This run uses the IHP SG13G2 PDK with a modified .lib file. The gates' delay, capacitance and power values were changed, so the results differ from those of the original IHP SG13G2. The other PDK files (.lef, .gds, wire RC) are unchanged.

**src/rtl/musa_pc_pkg.sv**
```systemverilog
`default_nettype none
// ============================================================================
// Module : musa_pc_pkg
// Brief  : Next-PC source encodings and link increment shared by the PC unit.
// Rev    : 1.0  initial release
// ============================================================================
package musa_pc_pkg;

    localparam logic [2:0] PC_SEL_SEQ    = 3'd0;
    localparam logic [2:0] PC_SEL_BRANCH = 3'd1;
    localparam logic [2:0] PC_SEL_JUMP   = 3'd2;
    localparam logic [2:0] PC_SEL_JR     = 3'd3;
    localparam logic [2:0] PC_SEL_RET    = 3'd4;

    localparam int unsigned PC_LINK_INC = 4;

endpackage
`default_nettype wire

```
**src/rtl/pc_ras.sv**
```systemverilog
`default_nettype none
// ============================================================================
// Module : pc_ras
// Brief  : Circular return-address stack; a push when full overwrites the oldest.
// Rev    : 1.0  initial release
// ============================================================================
module pc_ras #(
    parameter int ADDR_WIDTH = 13,
    parameter int RAS_DEPTH  = 4     // power of two, >= 2
) (
    input  logic                  clk,
    input  logic                  reset,
    input  logic                  push,
    input  logic                  pop,
    input  logic [ADDR_WIDTH-1:0] din,
    output logic [ADDR_WIDTH-1:0] top,
    output logic                  empty,
    output logic                  full,
    output logic                  overflow_set
);

    localparam int PTR_W = $clog2(RAS_DEPTH);
    localparam int CNT_W = $clog2(RAS_DEPTH + 1);

    logic [ADDR_WIDTH-1:0] r_mem [RAS_DEPTH];
    logic [PTR_W-1:0]      r_ptr;      // next free slot; wraps over the oldest
    logic [CNT_W-1:0]      r_count;
    logic [PTR_W-1:0]      w_topIdx;
    logic                  w_doPop;

    assign w_topIdx     = r_ptr - PTR_W'(1);
    assign empty        = (r_count == '0);
    assign full         = (r_count == CNT_W'(RAS_DEPTH));
    assign top          = r_mem[w_topIdx];
    assign w_doPop      = pop && !empty;
    assign overflow_set = push && full && !w_doPop;

    always_ff @(posedge clk) begin
        if (!reset) begin
            r_ptr   <= '0;
            r_count <= '0;
        end else if (push && w_doPop) begin
            r_ptr   <= r_ptr;
        end else if (push) begin
            r_ptr <= r_ptr + PTR_W'(1);
            if (!full) begin
                r_count <= r_count + CNT_W'(1);
            end
        end else if (w_doPop) begin
            r_ptr   <= w_topIdx;
            r_count <= r_count - CNT_W'(1);
        end
    end

    // Push+pop reuses the slot just popped, so the depth does not change.
    always_ff @(posedge clk) begin
        if (reset && push) begin
            if (w_doPop) begin
                r_mem[w_topIdx] <= din;
            end else begin
                r_mem[r_ptr] <= din;
            end
        end
    end

endmodule
`default_nettype wire

```
**src/rtl/pc_unit.sv**
```systemverilog
`default_nettype none
// ============================================================================
// Module : pc_unit
// Brief  : Fetch PC register with next-PC mux, return-address stack and EPC.
// Rev    : 1.0  initial release
// ============================================================================
module pc_unit
    import musa_pc_pkg::*;
#(
    parameter int          ADDR_WIDTH   = 13,
    parameter int unsigned RESET_VECTOR = 0,
    parameter int unsigned EXC_VECTOR   = 'h100,
    parameter int          RAS_DEPTH    = 4
) (
    input  logic                  clk,
    input  logic                  reset,
    input  logic                  pc_write,
    input  logic [2:0]            pc_sel,
    input  logic [31:0]           branch_offset,
    input  logic [31:0]           jump_target,
    input  logic [31:0]           reg_target,
    input  logic                  push_ret,
    input  logic                  exception,
    input  logic                  eret,
    output logic [ADDR_WIDTH-1:0] pc_out,
    output logic [ADDR_WIDTH-1:0] pc_plus4,
    output logic [ADDR_WIDTH-1:0] epc_out,
    output logic                  ras_empty,
    output logic                  ras_full,
    output logic                  ras_overflow,
    output logic                  ras_underflow,
    output logic                  misaligned
);

    logic [ADDR_WIDTH-1:0] r_pc;
    logic [ADDR_WIDTH-1:0] r_epc;
    logic                  r_overflow;
    logic                  r_underflow;
    logic                  r_misaligned;

    logic [ADDR_WIDTH-1:0] w_pcPlus4;
    logic [31:0]           w_offShift;
    logic [ADDR_WIDTH-1:0] w_nextPc;
    logic [ADDR_WIDTH-1:0] w_nextEpc;
    logic                  w_misaligned;
    logic                  w_underflow;
    logic                  w_push;
    logic                  w_pop;
    logic [ADDR_WIDTH-1:0] w_rasTop;
    logic                  w_rasEmpty;
    logic                  w_rasFull;
    logic                  w_overflowSet;

    assign w_pcPlus4  = r_pc + ADDR_WIDTH'(PC_LINK_INC);
    assign w_offShift = branch_offset << 2;

    // Upper input bits beyond the address width are intentionally dropped.
    if (ADDR_WIDTH < 32) begin : g_unusedHi
        logic w_unused;
        assign w_unused = ^{w_offShift[31:ADDR_WIDTH], jump_target[31:ADDR_WIDTH],
                            reg_target[31:ADDR_WIDTH]};
    end

    always_comb begin
        w_nextPc     = r_pc;
        w_nextEpc    = r_epc;
        w_misaligned = 1'b0;
        w_underflow  = 1'b0;
        w_push       = 1'b0;
        w_pop        = 1'b0;
        if (exception) begin
            w_nextPc  = ADDR_WIDTH'(EXC_VECTOR);
            w_nextEpc = r_pc;
        end else if (eret) begin
            w_nextPc = r_epc;
        end else if (pc_write) begin
            w_push = push_ret;
            case (pc_sel)
                PC_SEL_BRANCH: w_nextPc = w_pcPlus4 + w_offShift[ADDR_WIDTH-1:0];
                PC_SEL_JUMP: begin
                    w_nextPc     = {jump_target[ADDR_WIDTH-1:2], 2'b00};
                    w_misaligned = |jump_target[1:0];
                end
                PC_SEL_JR: begin
                    w_nextPc     = {reg_target[ADDR_WIDTH-1:2], 2'b00};
                    w_misaligned = |reg_target[1:0];
                end
                PC_SEL_RET: begin
                    w_pop = 1'b1;
                    if (w_rasEmpty) begin
                        w_nextPc    = w_pcPlus4;
                        w_underflow = 1'b1;
                    end else begin
                        w_nextPc = w_rasTop;
                    end
                end
                default: w_nextPc = w_pcPlus4;
            endcase
        end
    end

    always_ff @(posedge clk) begin
        if (!reset) begin
            r_pc         <= ADDR_WIDTH'(RESET_VECTOR);
            r_epc        <= '0;
            r_overflow   <= 1'b0;
            r_underflow  <= 1'b0;
            r_misaligned <= 1'b0;
        end else begin
            r_pc         <= w_nextPc;
            r_epc        <= w_nextEpc;
            r_overflow   <= r_overflow | w_overflowSet;
            r_underflow  <= w_underflow;
            r_misaligned <= w_misaligned;
        end
    end

    pc_ras #(
        .ADDR_WIDTH (ADDR_WIDTH),
        .RAS_DEPTH  (RAS_DEPTH)
    ) u_ras (
        .clk          (clk),
        .reset        (reset),
        .push         (w_push),
        .pop          (w_pop),
        .din          (w_pcPlus4),
        .top          (w_rasTop),
        .empty        (w_rasEmpty),
        .full         (w_rasFull),
        .overflow_set (w_overflowSet)
    );

    assign pc_out        = r_pc;
    assign pc_plus4      = w_pcPlus4;
    assign epc_out       = r_epc;
    assign ras_empty     = w_rasEmpty;
    assign ras_full      = w_rasFull;
    assign ras_overflow  = r_overflow;
    assign ras_underflow = r_underflow;
    assign misaligned    = r_misaligned;

endmodule
`default_nettype wire

```
**config.mk**
```make
export PLATFORM = ihp-sg13g2
export DESIGN_NAME = pc_unit
export DESIGN_NICKNAME = d
export VERILOG_FILES = /design/src/rtl/musa_pc_pkg.sv /design/src/rtl/pc_ras.sv /design/src/rtl/pc_unit.sv
export SDC_FILE = /design/constraint.sdc
export NUM_CORES = 1
export LEC_CHECK = 0
export BUFFER_PORTS_ARGS = -buffer_cell sg13g2_buf_2
export CAP_MARGIN = 15
export CORE_MARGIN = 22
export CORE_UTILIZATION = 55
export CTS_CLUSTER_SIZE = 7
export DETAILED_ROUTE_END_ITERATION = 16
export LIB_FILES = /design/modified/sg13g2_stdcell_typ_1p20V_25C.lib
export PLACE_DENSITY = 0.83
export SLEW_MARGIN = 20
export SYNTH_ARGS = -nofsm -noshare
export SYNTH_HDL_FRONTEND = slang
export SYNTH_SLANG_ARGS = --single-unit
```
**constraint.sdc**
```tcl
create_clock -name clk -period 2 [get_ports clk]
set_input_delay 0.1 -clock clk [delete_from_list [all_inputs] [get_ports clk]]
set_output_delay 0.1 -clock clk [all_outputs]
set_load 0.05 [all_outputs]
```
**ihp-sg13g2_excerpts/config.mk**
```make
# Excerpt of ihp-sg13g2/config.mk
# The design's config.mk overrides what is set with ?=.
export DONT_USE_CELLS += \
sg13g2_lgcp_1 \
sg13g2_sighold \
sg13g2_slgcp_1 \
sg13g2_dfrbp_2
export MIN_ROUTING_LAYER    ?= Metal2
export MAX_ROUTING_LAYER    ?= Metal5
```
**ihp-sg13g2_excerpts/tech.lef**
```lef
# Excerpt of ihp-sg13g2/lef/sg13g2_tech.lef
LAYER Metal2
  TYPE ROUTING ;
  DIRECTION VERTICAL ;
  PITCH 0.48 ;
  WIDTH 0.20 ;
END Metal2
LAYER Metal3
  TYPE ROUTING ;
  DIRECTION HORIZONTAL ;
  PITCH 0.42 ;
  WIDTH 0.20 ;
END Metal3
LAYER Metal4
  TYPE ROUTING ;
  DIRECTION VERTICAL ;
  PITCH 0.48 ;
  WIDTH 0.20 ;
END Metal4
LAYER Metal5
  TYPE ROUTING ;
  DIRECTION HORIZONTAL ;
  PITCH 0.42 ;
  WIDTH 0.20 ;
END Metal5
# Excerpt of ihp-sg13g2/lef/sg13g2_stdcell.lef
SITE CoreSite
  CLASS CORE ;
  SIZE 0.48 BY 3.78 ;
END CoreSite
```
**ihp-sg13g2_excerpts/setRC.tcl**
```tcl
# Excerpt of ihp-sg13g2/setRC.tcl
# kohm/um and pF/um, for estimates until the routed wires are extracted.
set_layer_rc -layer Metal2 -resistance 2.53519E-03 -capacitance 1.69121E-04
set_layer_rc -layer Metal3 -resistance 1.54329E-03 -capacitance 1.82832E-04
set_layer_rc -layer Metal4 -resistance 6.31424E-04 -capacitance 1.66454E-04
set_layer_rc -layer Metal5 -resistance 6.84051E-04 -capacitance 8.57431E-05
set_wire_rc -signal -resistance 2.07259E-03 -capacitance 1.73072E-04
set_wire_rc -clock -resistance 2.48603E-03 -capacitance 1.44812E-04
```
**ihp-sg13g2_excerpts/modified/cells.lib**
```liberty
/* Modified .lib (not the original IHP SG13G2 values) */
/* An excerpt, not the whole library; the values are the modified ones that the flow read. It holds,
   for a selection of cell families, the type with the most total area after synthesis. It also
   covers part of the worst setup path after synthesis. Delay tables are given for some arcs of that
   path, cut to the rows and columns near its slews and loads. Of an arc's conditions, only those
   that set its delay on the path are kept. The other tables are samples, cut to their first index
   points. Everything else is left out. */
/* /design/modified/sg13g2_stdcell_typ_1p20V_25C.lib (modified) */
library (sg13g2_stdcell_typ_1p20V_25C) {
  delay_model : table_lookup;
  capacitive_load_unit (1,pf);
  leakage_power_unit : "1pW";
  time_unit : "1ns";
  voltage_unit : "1V";
  nom_voltage : 1.2;
  power_lut_template (POWER_7x7ds1) {
    variable_1 : input_transition_time;
    variable_2 : total_output_net_capacitance;
  }
  lu_table_template (TIMING_DELAY_7x7ds1) {
    variable_1 : input_net_transition;
    variable_2 : total_output_net_capacitance;
  }
  power_lut_template (passive_POWER_7x1ds1) {
    variable_1 : input_transition_time;
  }
  cell (sg13g2_a21oi_1) {
    area : 9.072;
    cell_leakage_power : 128.214;
    pin (Y) {
      direction : "output";
      function : "!((A1*A2)+B1)";
      timing () {
        related_pin : "A1";
        timing_sense : negative_unate;
        timing_type : combinational;
        cell_rise (TIMING_DELAY_7x7ds1) {
          index_1 ("0.0186, 0.0966");
          index_2 ("0.001, 0.0234");
          values ( \
            "0.0295534, 0.112583", \
            "0.0457681, 0.133032" \
          );
        }
      }
      internal_power () {
        related_pin : "B1";
        rise_power (POWER_7x7ds1) {
          index_1 ("0.0186, 0.0966");
          index_2 ("0.001, 0.0234");
          values ( \
            "0.00141106, 0.0016926", \
            "0.00137366, 0.00153601" \
          );
        }
      }
    }
    pin (A1) {
      direction : "input";
      capacitance : 0.00319476;
    }
    pin (A2) {
      direction : "input";
      capacitance : 0.00323246;
    }
    pin (B1) {
      direction : "input";
      capacitance : 0.00305099;
    }
  }
  cell (sg13g2_and2_1) {
    area : 9.072;
    cell_leakage_power : 145.867;
    pin (X) {
      direction : "output";
      function : "(A*B)";
    }
    pin (A) {
      direction : "input";
      capacitance : 0.00266969;
    }
    pin (B) {
      direction : "input";
      capacitance : 0.00266293;
    }
  }
  cell (sg13g2_and3_1) {
    area : 12.7008;
    pin (X) {
      direction : "output";
      function : "(A*B*C)";
      timing () {
        related_pin : "C";
        timing_sense : positive_unate;
        timing_type : combinational;
        cell_rise (TIMING_DELAY_7x7ds1) {
          index_1 ("0.0186, 0.0966, 0.174");
          index_2 ("0.001, 0.0234");
          values ( \
            "0.0803135, 0.139093", \
            "0.10296, 0.162249", \
            "0.119168, 0.179593" \
          );
        }
      }
    }
    pin (A) {
      direction : "input";
      capacitance : 0.00266251;
    }
    pin (B) {
      direction : "input";
      capacitance : 0.00264013;
    }
    pin (C) {
      direction : "input";
      capacitance : 0.0026486;
    }
  }
  cell (sg13g2_buf_1) {
    area : 7.2576;
    cell_leakage_power : 92.6663;
    pin (X) {
      direction : "output";
      function : "A";
    }
    pin (A) {
      direction : "input";
      capacitance : 0.00296504;
    }
  }
  cell (sg13g2_buf_8) {
    area : 23.5872;
    pin (X) {
      direction : "output";
      function : "A";
      timing () {
        related_pin : "A";
        timing_sense : positive_unate;
        timing_type : combinational;
        cell_rise (TIMING_DELAY_7x7ds1) {
          index_1 ("0.0966, 0.174, 0.3294");
          index_2 ("0.001, 0.1872");
          values ( \
            "0.0552703, 0.0989401", \
            "0.0697828, 0.114611", \
            "0.090768, 0.138229" \
          );
        }
      }
    }
    pin (A) {
      direction : "input";
      capacitance : 0.0112212;
    }
  }
  cell (sg13g2_dfrbpq_1) {
    area : 48.9888;
    cell_leakage_power : 469.675;
    pin (Q) {
      direction : "output";
      function : "IQ";
      timing () {
        related_pin : "CLK";
        timing_sense : non_unate;
        timing_type : rising_edge;
        cell_rise (TIMING_DELAY_7x7ds1) {
          index_1 ("0.0186, 0.0966");
          index_2 ("0.039, 0.0648");
          values ( \
            "0.256926, 0.32664", \
            "0.29404, 0.363407" \
          );
        }
      }
    }
    pin (CLK) {
      direction : "input";
      capacitance : 0.00373907;
      internal_power () {
        rise_power (passive_POWER_7x1ds1) {
          index_1 ("0.0186, 0.0966");
          values ( \
            "0.0110468, 0.0106605" \
          );
        }
      }
    }
    pin (D) {
      direction : "input";
      capacitance : 0.00191649;
    }
    pin (RESET_B) {
      direction : "input";
      capacitance : 0.00686699;
    }
    ff (IQ,IQN) {
      clear : "RESET_B'";
      clocked_on : "CLK";
      next_state : "D";
    }
  }
  cell (sg13g2_inv_1) {
    area : 5.4432;
    cell_leakage_power : 39.692;
    pin (Y) {
      direction : "output";
      function : "!(A)";
      timing () {
        related_pin : "A";
        timing_sense : negative_unate;
        timing_type : combinational;
        cell_rise (TIMING_DELAY_7x7ds1) {
          index_1 ("0.0186, 0.0966, 0.174");
          index_2 ("0.001, 0.0234");
          values ( \
            "0.0213873, 0.0882928", \
            "0.0414267, 0.132474", \
            "0.0514377, 0.167471" \
          );
        }
      }
    }
    pin (A) {
      direction : "input";
      capacitance : 0.00424383;
    }
  }
  cell (sg13g2_mux2_1) {
    area : 18.144;
    cell_leakage_power : 298.07;
    pin (X) {
      direction : "output";
      function : "(!S*A0)+(S*A1)";
      timing () {
        related_pin : "A0";
        timing_sense : positive_unate;
        timing_type : combinational;
        cell_rise (TIMING_DELAY_7x7ds1) {
          index_1 ("0.0186, 0.0966");
          index_2 ("0.001, 0.0234");
          values ( \
            "0.0707639, 0.134018", \
            "0.102573, 0.166126" \
          );
        }
      }
      internal_power () {
        related_pin : "S";
        rise_power (POWER_7x7ds1) {
          index_1 ("0.0186, 0.0966, 0.174");
          index_2 ("0.001, 0.0234");
          values ( \
            "0.0087137, 0.00907908", \
            "0.00862601, 0.00897286", \
            "0.00859606, 0.00887494" \
          );
        }
      }
    }
    pin (A0) {
      direction : "input";
      capacitance : 0.00269713;
    }
    pin (A1) {
      direction : "input";
      capacitance : 0.00279807;
    }
    pin (S) {
      direction : "input";
      capacitance : 0.0048988;
    }
  }
  cell (sg13g2_nand2_1) {
    area : 7.2576;
    cell_leakage_power : 61.7467;
    pin (Y) {
      direction : "output";
      function : "!(A*B)";
    }
    pin (A) {
      direction : "input";
      capacitance : 0.00328996;
    }
    pin (B) {
      direction : "input";
      capacitance : 0.00339506;
    }
  }
  cell (sg13g2_nand3_1) {
    area : 9.072;
    pin (Y) {
      direction : "output";
      function : "!(A*B*C)";
      timing () {
        related_pin : "B";
        timing_sense : negative_unate;
        timing_type : combinational;
        cell_fall (TIMING_DELAY_7x7ds1) {
          index_1 ("0.0186, 0.0966");
          index_2 ("0.001, 0.0234");
          values ( \
            "0.0421187, 0.149028", \
            "0.0626477, 0.176221" \
          );
        }
      }
    }
    pin (A) {
      direction : "input";
      capacitance : 0.00328294;
    }
    pin (B) {
      direction : "input";
      capacitance : 0.00343082;
    }
    pin (C) {
      direction : "input";
      capacitance : 0.00339625;
    }
  }
  cell (sg13g2_nor2_1) {
    area : 7.2576;
    cell_leakage_power : 84.582;
    pin (Y) {
      direction : "output";
      function : "!(A+B)";
      timing () {
        related_pin : "A";
        timing_sense : negative_unate;
        timing_type : combinational;
        cell_rise (TIMING_DELAY_7x7ds1) {
          index_1 ("0.0186, 0.0966, 0.174");
          index_2 ("0.001, 0.0234");
          values ( \
            "0.0398505, 0.164271", \
            "0.0623301, 0.193838", \
            "0.0745446, 0.219636" \
          );
        }
      }
    }
    pin (A) {
      direction : "input";
      capacitance : 0.00349678;
    }
    pin (B) {
      direction : "input";
      capacitance : 0.00335692;
    }
  }
  cell (sg13g2_o21ai_1) {
    area : 9.072;
    cell_leakage_power : 124.107;
    pin (Y) {
      direction : "output";
      function : "!((A1+A2)*B1)";
      timing () {
        related_pin : "B1";
        timing_sense : negative_unate;
        timing_type : combinational;
        when : "(!A1 * A2)";
        cell_rise (TIMING_DELAY_7x7ds1) {
          index_1 ("0.0186, 0.0966");
          index_2 ("0.001, 0.0234, 0.039");
          values ( \
            "0.0214933, 0.0851677, 0.128044", \
            "0.0409934, 0.12075, 0.164558" \
          );
        }
      }
    }
    pin (A1) {
      direction : "input";
      capacitance : 0.00367499;
    }
    pin (A2) {
      direction : "input";
      capacitance : 0.00364125;
    }
    pin (B1) {
      direction : "input";
      capacitance : 0.0034985;
    }
  }
  cell (sg13g2_or2_1) {
    area : 9.072;
    cell_leakage_power : 109.15;
    pin (X) {
      direction : "output";
      function : "(A+B)";
      timing () {
        related_pin : "A";
        timing_sense : positive_unate;
        timing_type : combinational;
        cell_rise (TIMING_DELAY_7x7ds1) {
          index_1 ("0.0186, 0.0966, 0.174");
          index_2 ("0.001, 0.0234, 0.039");
          values ( \
            "0.0411477, 0.0893089, 0.121015", \
            "0.0682772, 0.11682, 0.148565", \
            "0.0857728, 0.134951, 0.166666" \
          );
        }
      }
    }
    pin (A) {
      direction : "input";
      capacitance : 0.00308594;
    }
    pin (B) {
      direction : "input";
      capacitance : 0.0028714;
    }
  }
  cell (sg13g2_tiehi) {
    area : 7.2576;
    cell_leakage_power : 53.4208;
    pin (L_HI) {
      direction : "output";
      function : "1";
    }
  }
  cell (sg13g2_xnor2_1) {
    area : 14.5152;
    cell_leakage_power : 204.505;
    pin (Y) {
      direction : "output";
      function : "!(A^B)";
      timing () {
        related_pin : "B";
        timing_sense : non_unate;
        timing_type : combinational;
        cell_rise (TIMING_DELAY_7x7ds1) {
          index_1 ("0.3294, 0.6408, 1.263");
          index_2 ("0.001, 0.0234, 0.039");
          values ( \
            "0.0843898, 0.223559, 0.295348", \
            "0.10788, 0.289776, 0.377498", \
            "0.137763, 0.380513, 0.493619" \
          );
        }
      }
    }
    pin (A) {
      direction : "input";
      capacitance : 0.00539692;
    }
    pin (B) {
      direction : "input";
      capacitance : 0.00488478;
    }
  }
}
```
# results with the modified .lib
### Word level (Yosys, flattened, before mapping)

Memory sizes are Yosys's and may differ from the RTL's.
Index checks and enable logic that the tools add are counted.

| word-level totals | value |
|---|---|
| register bits | 34 |
| RAM bits | 52 |
| input bits | 105 |
| logic and storage cells | 73 |
| memories kept | 1 |

| cells by class | value |
|---|---|
| $add $sub $neg | 6 |
| equal/unequal tests | 6 |
| multiplexer cells | 28 |
| bitwise operators | 5 |
| reduce and logical (&&, ||, !) cells | 19 |

Memory list:

| name | depth | width | read ports | clocked after memory_dff | write ports | line | source |
|---|---|---|---|---|---|---|---|
| u_ras.r_mem | 4 | 13 | 1 | 0 | 1 | pc_ras.sv:25 | `logic [ADDR_WIDTH-1:0] r_mem [RAS_DEPTH];` |

Operator list:

| kind | count |
|---|---|
| 13-bit two-way mux | 4 |
| 13-bit case mux with 4 select lines | 1 |
| 1-bit two-way mux | 15 |
| 13-bit adder | 1 |
| 13-bit by 3-bit adder with 13-bit output (second input constant) | 1 |
| 13-bit OR reduction | 1 |
| 3-bit two-way mux | 3 |
| 9-bit two-way mux | 1 |
| 3-bit by 2-bit equality test with 1-bit output (second input constant) | 2 |
| 3-bit equality test (second input constant) | 2 |
| 2-bit two-way mux | 3 |
| 2-bit OR reduction | 3 |
| 1-bit logical AND | 5 |
| 5-bit OR reduction | 1 |
| 1-bit inverter | 4 |
| 2-bit nonzero test | 2 |
| 4-bit OR reduction | 1 |
| 3-bit by 1-bit adder with 3-bit output (second input constant) | 1 |
| 3-bit by 1-bit equality test with 1-bit output (second input constant) | 1 |
| 3-bit zero test | 1 |
| 3-bit AND reduction | 1 |
| 3-bit nonzero test | 1 |
| 3-bit by 1-bit subtractor with 3-bit output (second input constant) | 1 |
| 2-bit by 1-bit adder with 2-bit output (second input constant) | 1 |
| other kinds (6) | 7 |

### Longest topological paths before layout

| logic depth | value |
|---|---|
| word-level depth | 11 |
| depth in mapped cells | 14 |
| depth with buffers taken out | 10 |

### Hierarchy

A second synthesis with hierarchy kept.

| second synthesis, totals | value |
|---|---|
| cells, all modules | 768 |
| area total of the unflattened synthesis | 11452.2 um^2 |

Modules (own cells, without submodules):

| module | times used | cells each | area each (um^2) | seq. area each (um^2) |
|---|---|---|---|---|
| pc_ras | 1 | 366 | 6221.6 | 2792.4 |
| pc_unit | 1 | 402 | 5230.6 | 1420.7 |

### Worst setup path before layout

No wires, ideal clock.

| timing | value |
|---|---|
| path kind | register to register |
| from | reg r_pc[4], in the netlist pc_out[4] |
| to | reg r_pc[12], in the netlist pc_out[12] |
| setup time | 118 ps |
| data arrival time | 1649 ps |
| slack | 233 ps |
| cell stages (with the launch flop) | 13 |
| path buffers | 2 |
| period minus slack after synthesis | 1767 ps |
| cell sequence | dfrbpq_1 > buf_8 > and3_1 > buf_4 > nand3_1 > nor2_1 > xor2_1 > xnor2_1 > nor3_1 > o21ai_1 > nand4_1 > nor3_2 > o21ai_1 |

| on the way | value |
|---|---|
| longest elaborated chain between the ends | 5 |
| elaborated cells on any way between the ends | 6 |
| classes of those cells | add/sub (2); mux (4) |

RTL lines:

| item | line | source |
|---|---|---|
| from (decl) | pc_unit.sv:35 | `logic [ADDR_WIDTH-1:0] r_pc;` |
| from (signal assigned) | pc_unit.sv:104 | `r_pc <= ADDR_WIDTH'(RESET_VECTOR);` |
| from (signal assigned) | pc_unit.sv:110 | `r_pc <= w_nextPc;` |
| 13-bit by 3-bit adder with 13-bit output (*) | pc_unit.sv:54 | `assign w_pcPlus4 = r_pc + ADDR_WIDTH'(PC_LINK_INC);` |
| via pc_plus4[12] | pc_unit.sv:26 | `output logic [ADDR_WIDTH-1:0] pc_plus4,` |
| 13-bit adder / 13-bit two-way mux (equally long branches) | pc_unit.sv:79, pc_unit.sv:90 |  |
| 13-bit case mux with 4 select lines (*) | pc_unit.sv:78 | `case (pc_sel)` |
| 13-bit two-way mux (*) | pc_unit.sv:76 | `end else if (pc_write) begin` |
| 13-bit two-way mux (*) | pc_unit.sv:74 | `end else if (eret) begin` |

The timed path passes the listed nets; every way through them passes the cells marked *. The select of a mux whose other input is x is not followed.
A chain may end at the register's enable or synchronous reset.

### Worst setup path in the final report

| timing | value |
|---|---|
| from | reg r_pc[4], in the netlist pc_out[4] |
| to | reg r_pc[11], in the netlist pc_out[11] |

| on the way | value |
|---|---|
| longest elaborated chain between the ends | 5 |
| elaborated cells on any way between the ends | 6 |
| classes of those cells | add/sub (2); mux (4) |

RTL lines:

| item | line |
|---|---|
| 13-bit by 3-bit adder with 13-bit output (*) | pc_unit.sv:54 |
| 13-bit adder / 13-bit two-way mux (equally long branches) | pc_unit.sv:79, pc_unit.sv:90 |
| 13-bit case mux with 4 select lines (*) | pc_unit.sv:78 |
| 13-bit two-way mux (*) | pc_unit.sv:76 |
| 13-bit two-way mux (*) | pc_unit.sv:74 |

Mark *: on every way between the ends. The rest lies on a longest branch, timed or not. The select of a mux whose other input is x is not followed.

### Cells and area after synthesis, for the excerpt's cell types

Instances and area:

| cell | count | total area (um^2) |
|---|---|---|
| dfrbpq_1 | 86 | 4213.0 |
| mux2_1 | 53 | 961.6 |
| a21oi_1 | 46 | 417.3 |
| nor2_1 | 56 | 406.4 |
| o21ai_1 | 43 | 390.1 |
| xnor2_1 | 26 | 377.4 |
| buf_1 | 42 | 304.8 |
| and2_1 | 26 | 235.9 |
| nand2_1 | 32 | 232.2 |
| inv_1 | 26 | 141.5 |
| nand3_1 | 14 | 127.0 |
| buf_8 | 2 | 47.2 |
| or2_1 | 5 | 45.4 |
| and3_1 | 3 | 38.1 |
| tiehi | 1 | 7.3 |
| other types (19) | 112 | 1667.0 |
| total | 573 | 9612.2 |

### Slew, load and delay along the worst setup path after synthesis

No wires, ideal clock.

| start of the path | value |
|---|---|
| path kind | register to register |
| clock arrival at the launching flip-flop | 0.0000 ns |

Arc by arc:

| cell | arc | transitions | input transition (ns) | fanout | load capacitance (pF) | cell delay (ns) | arrival at the output (ns) |
|---|---|---|---|---|---|---|---|
| dfrbpq_1 | CLK->Q | rise->rise | 0.0000 | 2 | 0.0614 | 0.3087 | 0.3087 |
| buf_8 | A->X | rise->rise | 0.2478 | 9 | 0.0347 | 0.0881 | 0.3968 |
| and3_1 | C->X | rise->rise | 0.0241 | 1 | 0.0051 | 0.0926 | 0.4893 |
| buf_4 | A->X | rise->rise | 0.0366 | 6 | 0.0253 | 0.0592 | 0.5486 |
| nand3_1 | B->Y | rise->fall | 0.0253 | 5 | 0.0171 | 0.1210 | 0.6695 |
| nor2_1 | A->Y | fall->rise | 0.1304 | 1 | 0.0050 | 0.0922 | 0.7618 |
| xor2_1 | B->X | rise->rise | 0.0678 | 7 | 0.0693 | 0.3513 | 1.1131 |
| xnor2_1 | B->Y | rise->rise | 0.4282 | 5 | 0.0170 | 0.2006 | 1.3137 |
| nor3_1 | C->Y | rise->fall | 0.1677 | 1 | 0.0034 | 0.0652 | 1.3789 |
| o21ai_1 | B1->Y | fall->rise | 0.0449 | 1 | 0.0036 | 0.0360 | 1.4149 |
| nand4_1 | D->Y | rise->fall | 0.0633 | 1 | 0.0062 | 0.1103 | 1.5251 |
| nor3_2 | C->Y | fall->rise | 0.0870 | 1 | 0.0038 | 0.0759 | 1.6010 |
| o21ai_1 | A2->Y | rise->fall | 0.0680 | 1 | 0.0019 | 0.0478 | 1.6488 |

| at the end point | value |
|---|---|
| data arrival time | 1.6488 ns |
| data required time | 1.8823 ns |
| slack | 0.2335 ns |

# results with the modified .lib
==> metrics.cfg <==
[worst_setup_path]
max_stage_delay_ns = 0.26
path_buf_inv = 1
critical_path_arrival_ns = 1.95
crit_chain = and3_1, nor4_2, a221oi_1, nor4_2, nor3_1, a221oi_1, buf_1, and3_2, mux2_1, o21ai_1, a221oi_1
crit_path_end_kind = flip-flop
r2r_setup_slack_ns = 0.13
crit_family = simple AND/OR/NAND/NOR gates
setup.worst_path.start_class = flip-flop
worstSetupPathType = flip-flop to flip-flop
path_max_fanout = 7
crit_top_cell = a221oi_1
cp_data_required_time_ns = 2.08
critPathSlowestCell = nor4_2

[cts]
clk_path_buf_depth = 2
cts_tree = done
htreeDepth = 4
cts_resized = 0
clkSinkCount = 86
clkSlewWorstSetupHoldPaths_ns = 0.02
clockRootBuffer = buf_4
cts_made_buffers = 17
clk_latency_ns = 0.21

[layout]
synthToLayoutAreaGrowth_pct = 19.5
final_area_mm2 = 0.0115
drive_gt1_share_pct = 14.6
final_nets = 877
n_antenna_cell = 0

[placed_design]
place_area_mm2 = 0.0110
dpl.hpwl_um = 16800
gp_congestion = 0.568
port-buffer-count = 89

[timing]
timing.setup.tns_ns = 0
post-route-period-util_pct = 93.5
fmax_ghz = 0.535
hold_viol_final = 0
drv_fanout = 1
finalCriticalPeriod_ns = 1.87
grt_setup_unrepaired = false
skew_ns = 0.00677
setup_violations = 0
drv_slew = 0
worst_pin_slew_ns = 0.375
max_slew_margin_pct = 85.1

[floorplan]
fp.coreArea_mm2 = 0.0170
rows = 34
dieArea_mm2 = 0.0310
taps = 0
initial_core_util_pct = 56.7
die_w_um = 176
die_h_um = 176
ioPinCount = 149

[route]
wl_metal3_um = 9310
avgViaCountPerCell = 6.15
via_count = 4799
routed_wl_um = 20800
drc = 0
drt_iter0_drc = 266
metal2_length_um = 10800
dr.pass1.iters = 5
ant_nets = 0
wl_metal4_um = 752
wl_per_cell_um = 26.7

[flow_run]
cap_violations = 0

[pwr]
power.density_mw_per_mm2 = 345
irDropWorstVdd_mv = 4.12
leakage_nw = 383
fin_total_pwr_w = 0.00396

[grt]
grt_pass1_vias = 4769
antenna_found_initial = 0
grt.overflow.total = 0
track_usage_pct = 9.04
grt_pass1_wl_um = 32100
grt_max_degree = 17

[yosys]
post-synth-top-count-cell = dfrbpq_1
ys_ff_latch = 86
synth_top_cells_by_area = dfrbpq_1, mux2_1, mux4_1, a21oi_1, nor2_1
synthesis.area_mm2 = 0.00961
syn_inst = 573
yosysWarnings = 1
synth_cell_types = 34
dominantRegCellSynth = dfrbpq_1
synth_top_cell_area_share_pct = 43.8
synthTopCellsByCount = dfrbpq_1, nor2_1, mux2_1, a21oi_1, o21ai_1
synth_top_area_cell = dfrbpq_1
syn_area_per_cell_um2 = 16.8
yosysSeqAreaShare_pct = 43.8

[status]
outcome = complete, but fails checks
violations = max-fanout violations

[hold_path]
hold_path_class = primary input to flip-flop

## registers in the layout, summed over array words and instances, names as in the netlist
signal,count
u_ras.r_count,3
misaligned,1
pc_out,13
epc_out,13
ras_overflow,1
ras_underflow,1
u_ras.r_mem,52
u_ras.r_ptr,2
## kinds of logic (layout without fill, tap and decap cells)
logic type,after synthesis,count (layout),synth area share [%]
xor gates and xnor gates,30,30,4.53
buffers and inverters,72,194,5.38
other,1,86,0.0755
and+or+nand+nor,194,194,17.9
muxes,66,66,15.2
DFF,86,86,43.8
AOI/OAI and AO/OA,124,124,13.1
## power breakdown
part           switching [W]  internal [W]
Combinational       0.000269      0.000132
Clock               0.000569      0.000513
Sequential         0.0000372       0.00244
Total               0.000875       0.00308
## metal layers
layer / part of all wire, % / global-route usage (%) / vias to the layer above
Metal3: 45 / 14.4 / 153
Metal2: 52 / 22.6 / 2211
Metal4: 3.6 / 0.117 / 2
Metal5: 0.0096 / 0 / -
Metal1: - / - / 2433
## placed cells by master, fill, tap and decap left out, drive strengths merged, types with 12 or more instances in the layout
| cell | n |
|---|---|
| o21ai | 43 |
| xnor2 | 26 |
| nand3 | 14 |
| mux4 | 13 |
| a21oi | 46 |
| and2 | 26 |
| nor3 | 20 |
| inv | 36 |
| nand2 | 32 |
| tiehi | 86 |
| buf | 158 |
| a221oi | 17 |
| dfrbpq | 86 |
| a22oi | 12 |
| mux2 | 53 |
| nor2 | 56 |
## per-stage QoR
step | hold WS (ns) | utilization, % | std cells | setup slack, ns
after floorplan | 0.218 | - | 658 | 0.233
after global placement | 0.255 | 65.1 | 753 | 0.190
after detailed placement | 0.262 | 65.1 | 753 | 0.131
after CTS | 0.0521 | 67.7 | 780 | 0.113
after global routing | 0.0538 | 67.7 | 780 | 0.0120
final | 0.0649 | 67.7 | 780 | 0.130
## what timing repair did
action	in CTS	in global routing
setup buffers	0	0
setup endpoints to repair	0	1
hold buffers	0	0
## cell type report
cell class	count	area [um^2]
fill	805	5480
multi-input combinational	414	4880
sequential	86	4210
timing repair buffer	141	1190
tie	86	624
clock buffer	17	392
inverter	26	142
clock inverter	10	54.4
## worst paths after layout
| check | start | endpoint | depth (start not counted) |
|---|---|---|---|
| worst max register to register | pc_out[4] | pc_out[11] | 11 |
| worst min-delay path | eret | pc_out[9] | 3 |
| worst min register to register | u_ras.r_mem[2][8] | u_ras.r_mem[2][8] | 2 |
| worst max-delay path | pc_out[4] | pc_out[11] | 11 |
## worst reg2reg max path: cells and delay by family, from the launching register on
family          cells  stage delay, ns
mux                 1            0.09
buf+inv             1            0.11
flops               1            0.22
compound gates      4            0.45
simple gates        5            0.89
(Power assumes the default switching activity.)
